<file path="config.mk">
export PLATFORM = asap7
export DESIGN_NAME = ddr_burst_sched
export DESIGN_NICKNAME = d
export VERILOG_FILES = /design/src/rtl/ddr_sched_pkg.sv /design/src/rtl/ddr_addr_wrap.sv /design/src/rtl/ddr_burst_sched.sv
export SDC_FILE = /design/constraint.sdc
export NUM_CORES = 1
export LEC_CHECK = 0
export BUFFER_PORTS_ARGS = -buffer_cell BUFx4_ASAP7_75t_R
export CAP_MARGIN = 30
export CORE_MARGIN = 3
export CORE_UTILIZATION = 45
export CORNER = TC
export CTS_CLUSTER_DIAMETER = 20
export DETAILED_ROUTE_END_ITERATION = 8
export GPL_TIMING_DRIVEN = 0
export PLACE_DENSITY = 0.66
export SETUP_SLACK_MARGIN = 20.0
export SYNTH_ARGS = -nofsm -noshare
export SYNTH_HDL_FRONTEND = slang
export SYNTH_HIERARCHICAL = 1
export SYNTH_MINIMUM_KEEP_SIZE = 0
export SYNTH_SLANG_ARGS = --single-unit
export TNS_END_PERCENT = 10
</file>
<file path="constraint.sdc">
# times in ps, capacitances in fF
create_clock -name clk -period 1070 [get_ports clk]
set_input_delay 107 -clock clk [delete_from_list [all_inputs] [get_ports clk]]
set_output_delay 107 -clock clk [all_outputs]
set_load 5 [all_outputs]
</file>
<file path="src/rtl/ddr_sched_pkg.sv">
// ddr_sched_pkg
// Shared definitions for the DDR burst scheduler:
//   sched_state_t  - scheduler FSM states (IDLE, ISSUE, WAIT)
//   AXI_BYTES      - bytes per beat for the default 64-bit AXI width
//   AXI_SHIFT      - log2(AXI_BYTES) for the default width
//   axi_shift()    - log2 of bytes per beat for an arbitrary AXI width
//   wrap_next()    - next burst start address with window wrap
package ddr_sched_pkg;

  typedef enum logic [1:0] {
    IDLE  = 2'd0,
    ISSUE = 2'd1,
    WAIT  = 2'd2
  } sched_state_t;

  localparam int AXI_BYTES = 8;
  localparam int AXI_SHIFT = 3;

  function automatic int axi_shift(input int axi_width);
    return $clog2(axi_width / 8);
  endfunction

  // Address arithmetic is done in 34 bits so that both the advanced pointer
  // and the last byte of the following burst are exact for any address
  // width up to 31 bits. A burst that would cross end_a, or a pointer that
  // leaves the addr_w-bit space, restarts at beg: tail fragments shorter
  // than a full burst are never issued.
  function automatic logic [31:0] wrap_next(
    input logic [31:0] ptr,
    input logic [31:0] beg,
    input logic [31:0] end_a,
    input logic [7:0]  len,
    input int          shift,
    input int          addr_w
  );
    logic [33:0] bytes;
    logic [33:0] nxt;
    logic [33:0] last;
    logic [33:0] lim;
    bytes = ({26'd0, len} + 34'd1) << shift;
    nxt   = {2'b00, ptr} + bytes;
    last  = nxt + bytes - 34'd1;
    lim   = 34'd1 << addr_w;
    if ((nxt >= lim) || (last > {2'b00, end_a}))
      return beg;
    return nxt[31:0];
  endfunction

endpackage

</file>
<file path="src/rtl/ddr_addr_wrap.sv">
// ddr_addr_wrap
// Per-channel burst pointer. Loads beg_addr on init or clr (these win over
// an advance in the same cycle), otherwise steps by one burst on adv and
// wraps back to beg_addr when the next full burst would leave the window.
// Ports:
//   clk, rst_n      clock, asynchronous active-low reset
//   init            first cycle after reset release: load beg_addr
//   clr             software reload of the pointer
//   adv             a command from this channel was accepted
//   beg_addr        window start (byte address)
//   end_addr        window last byte, inclusive
//   burst_len       beats minus 1 of the burst being advanced over
//   ptr             current burst start address
module ddr_addr_wrap
  import ddr_sched_pkg::*;
#(
  parameter int ADDR_W = 30,
  parameter int SHIFT  = 3
) (
  input  logic              clk,
  input  logic              rst_n,
  input  logic              init,
  input  logic              clr,
  input  logic              adv,
  input  logic [ADDR_W-1:0] beg_addr,
  input  logic [ADDR_W-1:0] end_addr,
  input  logic [7:0]        burst_len,
  output logic [ADDR_W-1:0] ptr
);

  localparam int PAD = 32 - ADDR_W;

  logic [ADDR_W-1:0] ptr_reg;
  logic [ADDR_W-1:0] ptr_next;
  logic [31:0]       wrapped;
  logic              unused_hi;

  assign wrapped = wrap_next({{PAD{1'b0}}, ptr_reg},
                             {{PAD{1'b0}}, beg_addr},
                             {{PAD{1'b0}}, end_addr},
                             burst_len, SHIFT, ADDR_W);
  // wrap_next never returns anything above the window, so the top bits are zero.
  assign unused_hi = ^wrapped[31:ADDR_W];

  always_comb begin
    ptr_next = ptr_reg;
    if (init || clr)
      ptr_next = beg_addr;
    else if (adv)
      ptr_next = wrapped[ADDR_W-1:0];
  end

  always_ff @(posedge clk or negedge rst_n) begin
    if (!rst_n)
      ptr_reg <= '0;
    else
      ptr_reg <= ptr_next;
  end

  assign ptr = ptr_reg;

endmodule

</file>
<file path="src/rtl/ddr_burst_sched.sv">
// ddr_burst_sched
// Burst scheduler between the user read/write FIFOs and the AXI master
// engine. Decides when a write or read burst is due, round-robins on a tie,
// issues one command at a time and waits for the engine's done pulse.
// Optional macro DDR_BURST_SCHED_PERF_EN adds perf_wr_bursts, perf_rd_bursts
// and perf_wait_max counters.
// Ports:
//   clk, rst_n                   ui_clk, asynchronous active-low reset
//   calib_done                   DDR3 calibration done; gates new commands
//   wr_beg/end_addr, wr_burst_len write window and beats-1
//   rd_beg/end_addr, rd_burst_len read window and beats-1
//   rd_mem_enable                read gate
//   wr_addr_clr, rd_addr_clr     reload pointer to window start
//   wr_fifo_cnt, rd_fifo_space   FIFO levels in AXI words
//   cmd_valid/cmd_ready          command handshake
//   cmd_is_wr, cmd_addr, cmd_len command fields
//   cmd_done                     burst completion pulse from the engine
//   busy                         command outstanding
module ddr_burst_sched
  import ddr_sched_pkg::*;
#(
  parameter int AXI_WIDTH = 64,
  parameter int ADDR_W    = 30,
  parameter int CNT_W     = 10
) (
  input  logic              clk,
  input  logic              rst_n,
  input  logic              calib_done,
  input  logic [ADDR_W-1:0] wr_beg_addr,
  input  logic [ADDR_W-1:0] wr_end_addr,
  input  logic [7:0]        wr_burst_len,
  input  logic [ADDR_W-1:0] rd_beg_addr,
  input  logic [ADDR_W-1:0] rd_end_addr,
  input  logic [7:0]        rd_burst_len,
  input  logic              rd_mem_enable,
  input  logic              wr_addr_clr,
  input  logic              rd_addr_clr,
  input  logic [CNT_W-1:0]  wr_fifo_cnt,
  input  logic [CNT_W-1:0]  rd_fifo_space,
  output logic              cmd_valid,
  input  logic              cmd_ready,
  output logic              cmd_is_wr,
  output logic [ADDR_W-1:0] cmd_addr,
  output logic [7:0]        cmd_len,
  input  logic              cmd_done,
`ifdef DDR_BURST_SCHED_PERF_EN
  output logic [31:0]       perf_wr_bursts,
  output logic [31:0]       perf_rd_bursts,
  output logic [15:0]       perf_wait_max,
`endif
  output logic              busy
);

  localparam int SHIFT = axi_shift(AXI_WIDTH);

  sched_state_t state_reg, state_next;

  logic              init_reg;
  logic              wr_req_reg, rd_req_reg;
  logic              rr_last_reg;   // 1: write was served last
  logic              cmd_is_wr_reg;
  logic [ADDR_W-1:0] cmd_addr_reg;
  logic [7:0]        cmd_len_reg;
  logic [CNT_W:0]    wr_need, rd_need;
  logic              win_wr;
  logic              start;
  logic              accept;

  // Channel 0 is write, channel 1 is read.
  logic [ADDR_W-1:0] ch_beg [2];
  logic [ADDR_W-1:0] ch_end [2];
  logic [ADDR_W-1:0] ch_ptr [2];
  logic              ch_clr [2];
  logic              ch_adv [2];

  // Burst size in words is compared one bit wider than the FIFO level so
  // that len+1 never truncates.
  assign wr_need = (CNT_W+1)'(wr_burst_len) + (CNT_W+1)'(1);
  assign rd_need = (CNT_W+1)'(rd_burst_len) + (CNT_W+1)'(1);

  always_ff @(posedge clk or negedge rst_n) begin
    if (!rst_n) begin
      init_reg   <= 1'b1;
      wr_req_reg <= 1'b0;
      rd_req_reg <= 1'b0;
    end else begin
      init_reg   <= 1'b0;
      wr_req_reg <= calib_done & ({1'b0, wr_fifo_cnt} >= wr_need);
      rd_req_reg <= calib_done & rd_mem_enable & ({1'b0, rd_fifo_space} >= rd_need);
    end
  end

  // On a tie the channel not served last wins.
  assign win_wr = wr_req_reg & (~rd_req_reg | ~rr_last_reg);
  assign start  = (state_reg == IDLE) & (wr_req_reg | rd_req_reg);
  assign accept = (state_reg == ISSUE) & cmd_ready;

  // FSM: state register
  always_ff @(posedge clk or negedge rst_n) begin
    if (!rst_n)
      state_reg <= IDLE;
    else
      state_reg <= state_next;
  end

  // FSM: next state
  always_comb begin
    state_next = state_reg;
    case (state_reg)
      IDLE:    if (wr_req_reg | rd_req_reg) state_next = ISSUE;
      ISSUE:   if (cmd_ready)               state_next = WAIT;
      WAIT:    if (cmd_done)                state_next = IDLE;
      default:                              state_next = IDLE;
    endcase
  end

  // FSM: outputs
  always_comb begin
    cmd_valid = 1'b0;
    busy      = 1'b0;
    case (state_reg)
      ISSUE: begin
        cmd_valid = 1'b1;
        busy      = 1'b1;
      end
      WAIT:    busy = 1'b1;
      default: ;
    endcase
  end

  // Command fields are captured once on the way into ISSUE and held until
  // the next arbitration, so they stay stable across backpressure.
  always_ff @(posedge clk or negedge rst_n) begin
    if (!rst_n) begin
      cmd_is_wr_reg <= 1'b0;
      cmd_addr_reg  <= '0;
      cmd_len_reg   <= '0;
      rr_last_reg   <= 1'b0;
    end else begin
      if (start) begin
        cmd_is_wr_reg <= win_wr;
        cmd_addr_reg  <= win_wr ? ch_ptr[0] : ch_ptr[1];
        cmd_len_reg   <= win_wr ? wr_burst_len : rd_burst_len;
      end
      if (accept)
        rr_last_reg <= cmd_is_wr_reg;
    end
  end

  assign cmd_is_wr = cmd_is_wr_reg;
  assign cmd_addr  = cmd_addr_reg;
  assign cmd_len   = cmd_len_reg;

  assign ch_beg[0] = wr_beg_addr;
  assign ch_beg[1] = rd_beg_addr;
  assign ch_end[0] = wr_end_addr;
  assign ch_end[1] = rd_end_addr;
  assign ch_clr[0] = wr_addr_clr;
  assign ch_clr[1] = rd_addr_clr;
  assign ch_adv[0] = accept &  cmd_is_wr_reg;
  assign ch_adv[1] = accept & ~cmd_is_wr_reg;

  // The pointer steps by the length of the burst just accepted.
  genvar gi;
  generate
    for (gi = 0; gi < 2; gi++) begin : g_ch
      ddr_addr_wrap #(
        .ADDR_W (ADDR_W),
        .SHIFT  (SHIFT)
      ) u_wrap (
        .clk       (clk),
        .rst_n     (rst_n),
        .init      (init_reg),
        .clr       (ch_clr[gi]),
        .adv       (ch_adv[gi]),
        .beg_addr  (ch_beg[gi]),
        .end_addr  (ch_end[gi]),
        .burst_len (cmd_len_reg),
        .ptr       (ch_ptr[gi])
      );
    end
  endgenerate

`ifdef DDR_BURST_SCHED_PERF_EN
  logic [31:0] perf_wr_reg, perf_rd_reg;
  logic [15:0] wait_cnt_reg, wait_max_reg;
  logic [15:0] wait_cur;

  // Cycles spent in ISSUE and WAIT, counting the done cycle itself.
  assign wait_cur = (wait_cnt_reg == 16'hFFFF) ? 16'hFFFF : wait_cnt_reg + 16'd1;

  always_ff @(posedge clk or negedge rst_n) begin
    if (!rst_n) begin
      perf_wr_reg  <= '0;
      perf_rd_reg  <= '0;
      wait_cnt_reg <= '0;
      wait_max_reg <= '0;
    end else begin
      if (accept &  cmd_is_wr_reg) perf_wr_reg <= perf_wr_reg + 32'd1;
      if (accept & ~cmd_is_wr_reg) perf_rd_reg <= perf_rd_reg + 32'd1;
      if (state_reg == IDLE)
        wait_cnt_reg <= '0;
      else
        wait_cnt_reg <= wait_cur;
      if ((state_reg == WAIT) && cmd_done && (wait_cur > wait_max_reg))
        wait_max_reg <= wait_cur;
    end
  end

  assign perf_wr_bursts = perf_wr_reg;
  assign perf_rd_bursts = perf_rd_reg;
  assign perf_wait_max  = wait_max_reg;
`endif

endmodule

</file>
Word-level counts from Yosys, hierarchy flattened. Index checks and enable logic that the tools add are counted.

Bits in registers: 105. Input port bits: 164. Logic and storage cells: 70.

Add/subtract/negate cells: 9. Magnitude comparators: 6. Equal/unequal tests: 5. Multiplexer cells: 18. Bitwise gates (word level): 13. Reduce and logical (&&, ||, !) cells: 9.

Operators with widths (count): $mux 30 (9); $add 34x12->34 (2); $ge 34x31->1 const B (2); $gt 34x30->1 (2); $sub 34x1->34 const B (2); $add 30x12->31 (2); $add 8x1->9 const B (3); $ge 10x9->1 (2); $and 1x1->1 (8); $mux 8 (1); $mux 2 (3); $pmux 2 s3 (1); $logic_or 1x1->1 (4); $mux 1 (4); $ne 2x2->1 const B (2); $reduce_bool 2->1 (2); $not 1->1 (3); $reduce_and 3->1 (1); $eq 2x1->1 const B (1); $eq 2x2->1 const B (1); $logic_not 2->1 (1); $ne 2x1->1 const B (1); $or 1x1->1 (2); $reduce_or 2->1 (1).

Depth between registers and ports, before layout. Gate-level depths: netlist (run 1).

Word-level depth: 10. Mapped depth: 25. Gate-level depth less buffers: 23.

By module. Netlist (run 1), hierarchy kept.

Modules (own cells, without submodules): ddr_addr_wrap (g_ch[1].u_wrap) (times used 1, cells each 861, area each 100.238 sq um, sequential area each 11.372 sq um); ddr_addr_wrap (g_ch[0].u_wrap) (times used 1, cells each 815, area each 97.642 sq um, sequential area each 11.372 sq um); ddr_burst_sched (times used 1, cells each 354, area each 44.221 sq um, sequential area each 17.059 sq um).

Worst setup path after synthesis (run 1). Ideal clock, no wire load.

Kind: flip-flop to flip-flop. From: register cmd_len_reg[0] (netlist: cmd_len[0]). To: register g_ch[1].u_wrap.ptr_reg[15]. Setup time: 27.5 ps. Arrival: 936.4 ps. Path slack: 106.1 ps. Cell stages (with the launch flop): 23. Path buffers: 2. Clock period less this slack: 963.9 ps. Cell sequence: DFFASRHQNx1 -> INVx1 -> BUFx2 -> XNOR2x2 -> FAx1 -> FAx1 -> AND4x1 -> NAND3x1 -> INVx1 -> OA211x2 -> OR2x2 -> AO33x2 -> OAI21x1 -> AND4x1 -> NOR3x1 -> OR4x1 -> OR5x1 -> OR2x2 -> OR5x2 -> AND2x4 -> AND2x2 -> BUFx3 -> AOI221x1.

Word-level cells in the longest chain between the ends: 10. Elaborated cells on any way between the ends: 11.

Ends and longest elaborated chain: start, declared (RTL line ddr_burst_sched.sv:63) `logic [7:0] cmd_len_reg;`; start signal, assigned (RTL line ddr_burst_sched.sv:143) `cmd_len_reg <= win_wr ? wr_burst_len : rd_burst_len;`; $add 8x1->9 * (RTL line ddr_sched_pkg.sv:40) `bytes = ({26'd0, len} + 34'd1) << shift;`; $add 30x12->31 (RTL line ddr_sched_pkg.sv:41) `nxt = {2'b00, ptr} + bytes;`; $add 34x12->34 (RTL line ddr_sched_pkg.sv:42) `last = nxt + bytes - 34'd1;`; $sub 34x1->34 (RTL line ddr_sched_pkg.sv:42); $gt 34x30->1 (RTL line ddr_sched_pkg.sv:44) `if ((nxt >= lim) || (last > {2'b00, end_a}))`; $logic_or 1x1->1 (RTL line ddr_sched_pkg.sv:44); $mux 1 (RTL line ddr_sched_pkg.sv:44); $mux 30 * (RTL line ddr_sched_pkg.sv:46) `return nxt[31:0];`; $mux 30 * (RTL line ddr_addr_wrap.sv:49) `else if (adv)`; $mux 30 * (RTL line ddr_addr_wrap.sv:47) `if (init || clr)`; end signal, assigned (RTL line ddr_addr_wrap.sv:57) `ptr_reg <= ptr_next;`; end, declared (RTL line ddr_addr_wrap.sv:33) `logic [ADDR_W-1:0] ptr_reg;`.

Every way passes the cells marked *; elsewhere a longest branch is shown, timed or not. The select of a mux whose other input is x is not followed. A chain may end at the register's enable or synchronous reset.

Worst setup path in the final report (run 1).
From: register cmd_len_reg[0] (netlist: cmd_len[0]). To: register g_ch[1].u_wrap.ptr_reg[17].

Same word-level chain as after synthesis.

==> results.md, run 1 <==
* M2 Wirelength at 2.65 mm
* Top cell type's share of synthesized area at 0.164
* Cells after synthesis at 2030
* Outcome: complete, no violations
* Ys async rst share at 1.00
* Area contributors post-synth: DFFASRHQNx1 16%, XNOR2x2 10%, AND2x2 6.2%
* WL per Instance at 2.80 um
* Largest net degree at the start of global routing at 106
* Num CTS Buffers at 9
* Worst r2r src: cmd_len[0]
* Setup violations, final at 0
* Vias at 20700
* Initial core utilization at 0.455
* Sequential-to-total area share from yosys stat at 0.164
* Slowest stage delay, CP at 73 ps
* Fillers at 2961
* Most used DFF post-synth: DFFASRHQNx1
* Top Layer Used: M5
* Cell variety after synth at 54
* RD Place Congestion at 0.596
* IO Count at 205
* GRT overflow at 0
* Crit path max fanout at 10
* Final period utilization at 0.950
* Total Routed Length at 7.08 mm
* Worst-Margin Slew at 143 ps
* Worst path depth at 24
* PortBufs at 204
* Chip width at 29.2 um
* Hold Crit Class: input port to async pin
* Die Area at 852 um2
* Tot GR Track Use at 0.0958
* Slew Limit Fails at 0
* Cell accounting for the most synthesized area: DFFASRHQNx1
* Most used cell, CP: OR2x2
* TritonCTS Sinks at 105
* Worst-Skew Late Latency at 60 ps
* Rows at 85
* Share of layout cells above drive strength 1 at 0.450
* Max transition margin at 0.554
* Required @ worst endpoint at 1109 ps
* Hpwl dp at 5.97 mm
* CTS Hold Bufs at 0
* RSZ-0062 raised after global routing: false
* Post-layout util at 0.519
* FF+latch count, synth at 105
* Layout overhead on the synthesized area at 14.0%
* MaxCap Viol Count at 0
* Vias in the first global route at 18500
* Critical Path End Type: register
* Via-per-instance ratio at 8.18
* Reg clk slew, reported paths at 22 ps
* Nature of the critical path startpoint: register
* Worst path bufs/invs at 5
* Die H at 29.2 um
* Fin area at 276 um2
* R2r worst-path depth at 24
* Setup Skew at 5.06 ps
* Syn Std Cell Area at 242 um2
* Critical path class: register to register
* DR WL M3 at 3.29 mm
* Ys Warns at 34
* Hold Violations, Final at 0
* DR pass1 iterations at 6
* Setup_tns at 0 ps
* H-tree Lvls at 3
* Placed instance area at 272 um2
* Drt first-iter violations at 490
* Final ANT Viol Nets at 0
* Largest register FFs at 60
* Ant diodes at 0
* WL M4 at 919 um
* Clock buffer depth at 2
* Delay-heaviest family, CP: simple AND/OR/NAND/NOR gates
* DRC at 0
* WP data arrival at 1056 ps
* Syn_area_per_cell at 0.119 um2
* CP max-delay cell: OR5x2
* CP cell instances: INVx2 > BUFx2 > OR2x2 > BUFx2 > FAx1 > FAx1 > XNOR2x2 > AND4x1 > NAND3x1 > INVx1 > OA211x2 > OR2x2 > AO33x2 > OAI21x1 > AND4x1 > NOR3x1 > OR4x1 > OR5x1 > OR2x2 > OR5x2 > AND2x4 > AND2x2 > BUFx3 > AOI211x1
* Root Driver: BUFx8
* First-pass GRT wire length at 10.5 mm
* Pwr Density at 8640 mW/mm2
* CTS tree: done
* Clock period minus worst slack at 1017 ps
* Leakage at 206 nW
* Highest Clock Rate at 0.984 GHz
* Core Region at 532 um2
* VDD IR max at 3.56 mV
* Crit path from: cmd_len[0]
* Nets at 2522
## cell families (layout without fill, tap and decap cells)
group                    count (synthesis)  count (layout)  synth area share
AO/OA/AOI/OAI                          599             599             0.312
XOR/XNOR                               188             188             0.125
other                                    4             106          0.000723
AND/OR/NAND/NOR                        773             773             0.303
adder cells (fa/ha/maj)                 34              34            0.0196
flip-flops                             105             105             0.164
buffers and inverters                  327             554            0.0750
## what timing repair did
item                       in CTS  in global routing
gates resized for setup         0                  1
setup endpoints to repair      22                 25
setup buffers                   2                  3
pin swaps                       1                  1
## routing by layer
metal  global-route usage  vias to the layer above
M7                      0                        -
M6                      0                        0
M5                 0.0188                        0
M4                 0.0413                      168
M3                  0.188                     1338
M2                  0.217                    11400
M1                      -                     7759
## final cells by class
type / count / area, um2 / area share
timing repair buffer: 211 / 22.2 / 0.0804
inverter: 215 / 9.46 / 0.0343
tie: 106 / 4.64 / 0.0168
tap: 170 / 4.96 / 0.0180
sequential: 105 / 39.8 / 0.144
buffer: 112 / 8.70 / 0.0315
clock inverter: 5 / 0.467 / 0.00169
multi-input combinational: 1594 / 184 / 0.666
clock buffer: 11 / 1.92 / 0.00697
## cell usage after synthesis (16+ instances only)
master and instances:
AO32x1 21, OR4x1 42, AOI211x1 24, DFFASRHQNx1 105, OR3x1 78, AO221x1 34, AO21x1 126, AND4x1 43
INVx1 213, AO22x1 19, NOR2x1 81, BUFx2 95, OR2x2 59, NOR3x1 22, AND2x2 172, AND5x1 19
AOI221x1 16, NAND2x1 131, OA21x2 117, OAI21x1 40, XOR2x2 29, AO211x2 28, XNOR2x2 153, AND3x1 95
AOI21x1 38, MAJx2 30, OA211x2 77
## final timing paths
| path | end | slack, ps |
|---|---|---|
| setup / recovery | g_ch[1].u_wrap/ptr[17] | 53 |
| hold / removal | g_ch[1].u_wrap/ptr[6] | 47 |
| setup reg to reg | g_ch[1].u_wrap/ptr[17] | 53 |
| hold reg to reg | cmd_len[3] | 70 |
| max in group asynchronous | init_reg | 852 |
| min in group clk | state_reg[0] | 66 |
## placed cells by master (no fill, tap or decap), types with 28 or more instances in the layout
cell type and instances:
XOR2x2 29, AOI21x1 38, BUFx4 204, AND3x1 95, DFFASRHQNx1 105, AO21x1 126, BUFx2 95, AND4x1 43
NAND2x1 131, XNOR2x2 153, OR4x1 42, OR2x2 59, AO211x2 28, INVx1 212, AND2x2 172, OR3x1 78
MAJx2 30, OAI21x1 40, OA21x2 117, AO221x1 34, OA211x2 77, TIEHIx1 105, NOR2x1 81
## metrics by stage
| step | hold slack (ps) | setup WS (ps) | total power [mW] | std cells |
|---|---|---|---|---|
| after global placement | 70.6 | 10.1 | 2.26 | 2506 |
| after detailed placement | 70.5 | -0.897 | 2.28 | 2506 |
| after CTS | 61.6 | 29.6 | 2.37 | 2524 |
| after global routing | 42.8 | 23.6 | 2.47 | 2529 |
| after floorplan | 62.1 | 106 | 2.01 | 2132 |
| final | 46.7 | 53.3 | 2.39 | 2529 |
## power breakdown
part | switching, mW | total (mW) | internal [mW]
sequential | 0.0413 | 0.216 | 0.174
combinational | 1.05 | 2.09 | 1.03
clock | 0.0450 | 0.0825 | 0.0375
total | 1.14 | 2.39 | 1.25
## worst register-to-register path: cells and delay by family (launching register included)
| family | cells | stage delay, ps |
|---|---|---|
| buf+inv | 5 | 169 |
| fa+ha+maj | 2 | 99 |
| simple gates | 12 | 464 |
| xor+xnor | 1 | 55 |
| compound gates | 4 | 140 |
| flops | 1 | 69 |
(Power assumes the default switching activity.)
==> run 2: changes to the inputs <==
ABC_AREA = 1   (was default)
PLACE_DENSITY = 0.65   (was 0.66)
==> results.md, run 2 <==
* DR pass1 iterations at 4 (-2)
* Tot GR Track Use at 0.0901 (-0.00564)
* Commonest cells post-synth: 386 x INVx1, 319 x NAND2x1, 266 x AOI21x1
* Syn Std Cell Area at 257 um2 (+6.2%)
* Root Driver: BUFx8
* Chip width at 29.9 um (+2.4%)
* Setup Skew at 5.45 ps (+0.386 ps)
* Fin area at 291 um2 (+5.3%)
* Max transition margin at 0.604 (+0.0499)
* Vias in the first global route at 18700 (+0.89%)
* Highest Clock Rate at 1.02 GHz (+4.2%)
* Ys async rst share at 1.00 (unchanged)
* Reg clk slew, reported paths at 22 ps (about the same)
* Die H at 29.9 um (+2.4%)
* Clock buffer depth at 2 (unchanged)
* Die Area at 894 um2 (+4.9%)
* IO Count at 205 (unchanged)
* Largest net degree at the start of global routing at 106 (unchanged)
* Delay-heaviest family, CP: simple AND/OR/NAND/NOR gates
* Vias at 20100 (-2.7%)
* Cell variety after synth at 44 (-19%)
* CTS tree: done
* Top cell type's share of synthesized area at 0.155 (-0.00957)
* Slowest stage delay, CP at 57 ps (-16 ps)
* Critical Path End Type: register
* Ys Warns at 34 (unchanged)
* Commonest non-fill, non-tap cell in the layout: INVx1
* Worst-Skew Late Latency at 61 ps (about the same)
* RD Place Congestion at 0.611 (+2.6%)
* WL per Instance at 2.42 um (-14%)
* Syn_area_per_cell at 0.111 um2 (-6.8%)
* Most used DFF post-synth: DFFASRHQNx1
* DRC at 0 (unchanged)
* H-tree Lvls at 3 (unchanged)
* Rows at 87 (+2.4%)
* Drt first-iter violations at 207 (-58%)
* Nets at 2799 (+11%)
* Critical path class: register to register
* Most used cell, CP: OAI21x1
* Cell with the most instances after synthesis: INVx1
* Hpwl dp at 6.00 mm (+0.58%)
* TritonCTS Sinks at 105 (unchanged)
* Setup_tns at 0 ps (unchanged)
* Final period utilization at 0.912 (-0.0384)
* Hold Violations, Final at 0 (unchanged)
* CTS Hold Bufs at 0 (unchanged)
* Clock period minus worst slack at 976 ps (-41.1 ps)
* MaxCap Viol Count at 0 (unchanged)
* Most frequent cells in the layout: 385 x INVx1, 319 x NAND2x1, 266 x AOI21x1, 260 x OAI21x1, 253 x NOR2x1
* Cells after synthesis at 2312 (+14%)
* Core Region at 561 um2 (+5.5%)
* Worst-Margin Slew at 127 ps (-16.0 ps)
* Sequential-to-total area share from yosys stat at 0.155 (-0.00957)
* WP data arrival at 1017 ps (-38 ps)
* Required @ worst endpoint at 1112 ps (+3 ps)
* Final ANT Viol Nets at 0 (unchanged)
* FF+latch count, synth at 105 (unchanged)
* Placed instance area at 287 um2 (+5.5%)
* Layout overhead on the synthesized area at 13.1%
* GRT overflow at 0 (unchanged)
* Share of layout cells above drive strength 1 at 0.241 (-0.208)
* RSZ-0062 raised after global routing: false
* Cell accounting for the most synthesized area: DFFASRHQNx1
* Outcome: complete, no violations
* Hold Crit Class: input port to async pin
* Via-per-instance ratio at 7.16 (-12%)
* Ant diodes at 0 (unchanged)
* Post-layout util at 0.519 (-0.000701)
* Slew Limit Fails at 0 (unchanged)
* Area contributors post-synth: DFFASRHQNx1 15%, AOI21x1 12%, OAI21x1 12%
* Initial core utilization at 0.458 (+0.00313)
* Worst path bufs/invs at 5 (unchanged)
* First-pass GRT wire length at 10.2 mm (-2.5%)
* Nature of the critical path startpoint: register
* Setup violations, final at 0 (unchanged)
* Crit path max fanout at 10 (unchanged)
* CP max-delay cell: DFFASRHQNx1
* Num CTS Buffers at 9 (unchanged)
* Total Routed Length at 6.79 mm (-4.1%)
* Largest register FFs at 60 (unchanged)
* PortBufs at 202 (-0.98%)
* Fillers at 3120 (+5.4%)
run 2: cell families after synthesis:
family | Yosys count | share of synthesized area
fa+ha+maj | 8 | 0.00522
buf+inv | 467 | 0.0903
compound gates | 706 | 0.307
simple gates | 873 | 0.349
flops | 105 | 0.155
xor+xnor | 149 | 0.0932
other cells | 4 | 0.000681
run 2: worst register-to-register path, delay by kind of cell (launching register included):
family	cells	stage delay (ps)
AO/OA/AOI/OAI	8	217
XOR/XNOR	2	105
adder cells (fa/ha/maj)	2	101
buffers and inverters	5	154
flip-flops	1	57
AND/OR/NAND/NOR	13	326
run 2: repair_timing:
action	in CTS	in global routing
endpoints found under the setup margin	0	30
setup buffers	0	2
resized for setup	0	1
run 2: worst paths after layout:
kind	slack (ps)	depth (start not counted)	endpoint	from
worst min register to register	60	1	rr_last_reg	rr_last_reg
worst max register to register	94	30	g_ch[1].u_wrap/ptr[25]	cmd_len[1]
max in group asynchronous	912	3	g_ch[1].u_wrap/ptr[22]	rst_n
worst max-delay path	94	30	g_ch[1].u_wrap/ptr[25]	cmd_len[1]
min in group clk	60	1	rr_last_reg	rr_last_reg
worst min-delay path	41	1	g_ch[0].u_wrap/ptr[18]	rst_n
run 2: metrics by stage:
stage / setup slack [ps] / cells / hold WS, ps
after floorplan: 139 / 2414 / 57.2
after global placement: 49.7 / 2790 / 60.1
after detailed placement: 40.2 / 2790 / 60.5
after CTS: 39.9 / 2805 / 60.0
after global routing: 50.5 / 2809 / 35.6
final: 94.3 / 2809 / 40.8
run 2: metal layers:
metal | wire length, um | vias to the layer above | GRT usage | share of wire
M4 | 743 | 173 | 0.0321 | 0.11
M2 | 2490 | 11000 | 0.198 | 0.37
M6 | 0 | 2 | 0 | 0
M3 | 3260 | 1021 | 0.182 | 0.48
M5 | 281 | 4 | 0.0239 | 0.041
M1 | - | 7902 | - | -
M7 | 6 | - | 0.000685 | 0.00088
run 2: cell type report:
cell class | instances | area, um2 | share of cell area
Inverter | 406 | 18.1 | 0.0623
Timing Repair Buffer | 206 | 21.7 | 0.0747
Tie cell | 106 | 4.64 | 0.0159
Clock buffer | 10 | 1.78 | 0.00612
Multi-Input combinational cell | 1736 | 194 | 0.667
Buffer | 61 | 5.12 | 0.0176
Sequential cell | 105 | 39.8 | 0.137
Clock inverter | 5 | 0.671 | 0.00231
Tap cell | 174 | 5.07 | 0.0174
Power of run 2 is left out: the tool's default activity adds up to more than one toggle a clock period on the data nets, which glitch-free logic cannot reach.
==> run 3: changes to the inputs <==
CORE_UTILIZATION = 43   (was 45)
PLACE_DENSITY = default   (was 0.65)
REMOVE_ABC_BUFFERS = 1   (was default)
==> results.md, run 3 (synthesis gave the netlist of run 2 again) <==
* Hold Violations, Final at 0 (unchanged)
* Largest net degree at the start of global routing at 106 (unchanged)
* CP max-delay cell: OAI21x1
* TritonCTS Sinks at 105 (unchanged)
* WP data arrival at 1051 ps (+34 ps)
* Tot GR Track Use at 0.0824 (-0.00776)
* Rows at 89 (+2.3%)
* Slew Limit Fails at 0 (unchanged)
* PortBufs at 204 (+0.99%)
* Clock buffer depth at 2 (unchanged)
* Slowest stage delay, CP at 63 ps (+7 ps)
* H-tree Lvls at 3 (unchanged)
* Vias in the first global route at 18600 (-0.49%)
* Largest register FFs at 60 (unchanged)
* Ant diodes at 0 (unchanged)
* Nature of the critical path startpoint: register
* DR pass1 iterations at 4 (unchanged)
* Worst-Skew Late Latency at 62 ps (about the same)
* Reg2Reg Setup Slack at 63 ps (-32 ps)
* Finished Layout Cells at 2776 (-1.2%)
* Final period utilization at 0.942 (+0.0297)
* Clock period minus worst slack at 1007 ps (+31.8 ps)
* Vias at 19400 (-3.6%)
* R2r worst-path depth at 30 (unchanged)
* Initial core utilization at 0.438 (-0.0202)
* Num CTS Buffers at 9 (unchanged)
* Hpwl dp at 5.54 mm (-7.7%)
* Highest Clock Rate at 0.993 GHz (-3.2%)
* CTS tree: done
* Max transition margin at 0.187 (-0.418)
* Crit path max fanout at 12 (+2)
* Critical path class: register to register
* GRT overflow at 0 (unchanged)
* CTS Hold Bufs at 0 (unchanged)
* Setup violations, final at 0 (unchanged)
* Die Area at 927 um2 (+3.7%)
* Chip width at 30.5 um (+1.8%)
* Die H at 30.5 um (+1.8%)
* Commonest non-fill, non-tap cell in the layout: INVx1
* Nets at 2761 (-1.4%)
* Required @ worst endpoint at 1113 ps (+2 ps)
* First-pass GRT wire length at 9.82 mm (-3.8%)
* Core Region at 587 um2 (+4.6%)
* Reg clk slew, reported paths at 22 ps (about the same)
* Share of layout cells above drive strength 1 at 0.231 (-0.0100)
* Most frequent cells in the layout: 383 x INVx1, 319 x NAND2x1, 266 x AOI21x1, 260 x OAI21x1, 253 x NOR2x1
* WL per Instance at 2.30 um (-4.8%)
* Critical Path End Type: register
* IO Count at 205 (unchanged)
* RSZ-0062 raised after global routing: true
* Hold Crit Class: input port to async pin
* Outcome: complete, no violations
* Worst flop-to-flop path endpoint: g_ch[0].u_wrap/ptr[15]
* Via-per-instance ratio at 6.99 (-2.4%)
* Layout overhead on the synthesized area at 12.9%
* Setup WS pre-CTS at 2.25 ps (-37.9 ps)
* Total Routed Length at 6.39 mm (-5.9%)
* Setup_tns at 0 ps (unchanged)
* RD Place Congestion at 0.588 (-3.8%)
* Final ANT Viol Nets at 0 (unchanged)
* Worst-Margin Slew at 260 ps (+134 ps)
* Worst r2r src: cmd_len[1]
* Setup Skew at 5.51 ps (+0.0561 ps)
* Dpl cells at 2752 (-1.4%)
* Drt first-iter violations at 196 (-5.3%)
* Root Driver: BUFx8
* DRC at 0 (unchanged)
* MaxCap Viol Count at 0 (unchanged)
* Final worst slack at 62.6 ps (-31.8 ps)
-- run 3: worst max-delay path by stage --
| stage | startpoint | endpoint |
|---|---|---|
| 2_1_floorplan | cmd_len[0] | g_ch[1].u_wrap/ptr[13] |
| 3_5_place_dp | cmd_len[0] | g_ch[1].u_wrap/ptr[2] |
| 5_1_grt | cmd_len[1] | g_ch[0].u_wrap/ptr[15] |
| 3_3_place_gp | cmd_len[0] | g_ch[1].u_wrap/ptr[4] |
| 4_1_cts | cmd_len[1] | g_ch[1].u_wrap/ptr[2] |
| 6_report | cmd_len[1] | g_ch[0].u_wrap/ptr[15] |
-- run 3: worst max-delay path: cells and delay by family (launching register included) --
kind | cells | cell delay [ps]
AND/OR/NAND/NOR | 11 | 240
XOR/XNOR | 2 | 107
AO/OA/AOI/OAI | 9 | 281
buffers and inverters | 6 | 183
flip-flops | 1 | 57
adder cells (fa/ha/maj) | 2 | 103
-- run 3: stage by stage --
step / hold slack (ps) / instance area, um2 / util
CTS: 59.8 / 289 / 0.492
finish: 52.3 / 290 / 0.495
global placement: 59.9 / 282 / 0.482
detailed placement: 59.5 / 286 / 0.487
global route: 49.7 / 290 / 0.495
floorplan: 57.2 / 256 / -
-- run 3: layout make-up --
cell class | count | area, um2
repair buffers | 229 | 25.7
well taps | 178 | 5.19
clock buffers | 9 | 1.57
inverters | 406 | 18.1
multi-input cells | 1736 | 194
flip-flops and latches | 105 | 39.8
clock inverters | 7 | 1.17
fillers | 3290 | 296
tie cells | 106 | 4.64
-- run 3: per-layer routing --
layer / track usage / routed length (um)
M2: 0.173 / 2360
M3: 0.171 / 3160
M4: 0.0332 / 627
M5: 0.0217 / 245
M6: 0 / 0
M7: 0 / 0
-- run 3: timing repair --
action                                  CTS  global route
pin swaps                                 0             2
setup buffers                             0             6
gates cloned                              0             0
endpoints found under the setup margin   26            27
resized for setup                         1             0
Power of run 3 is left out for the same reason.
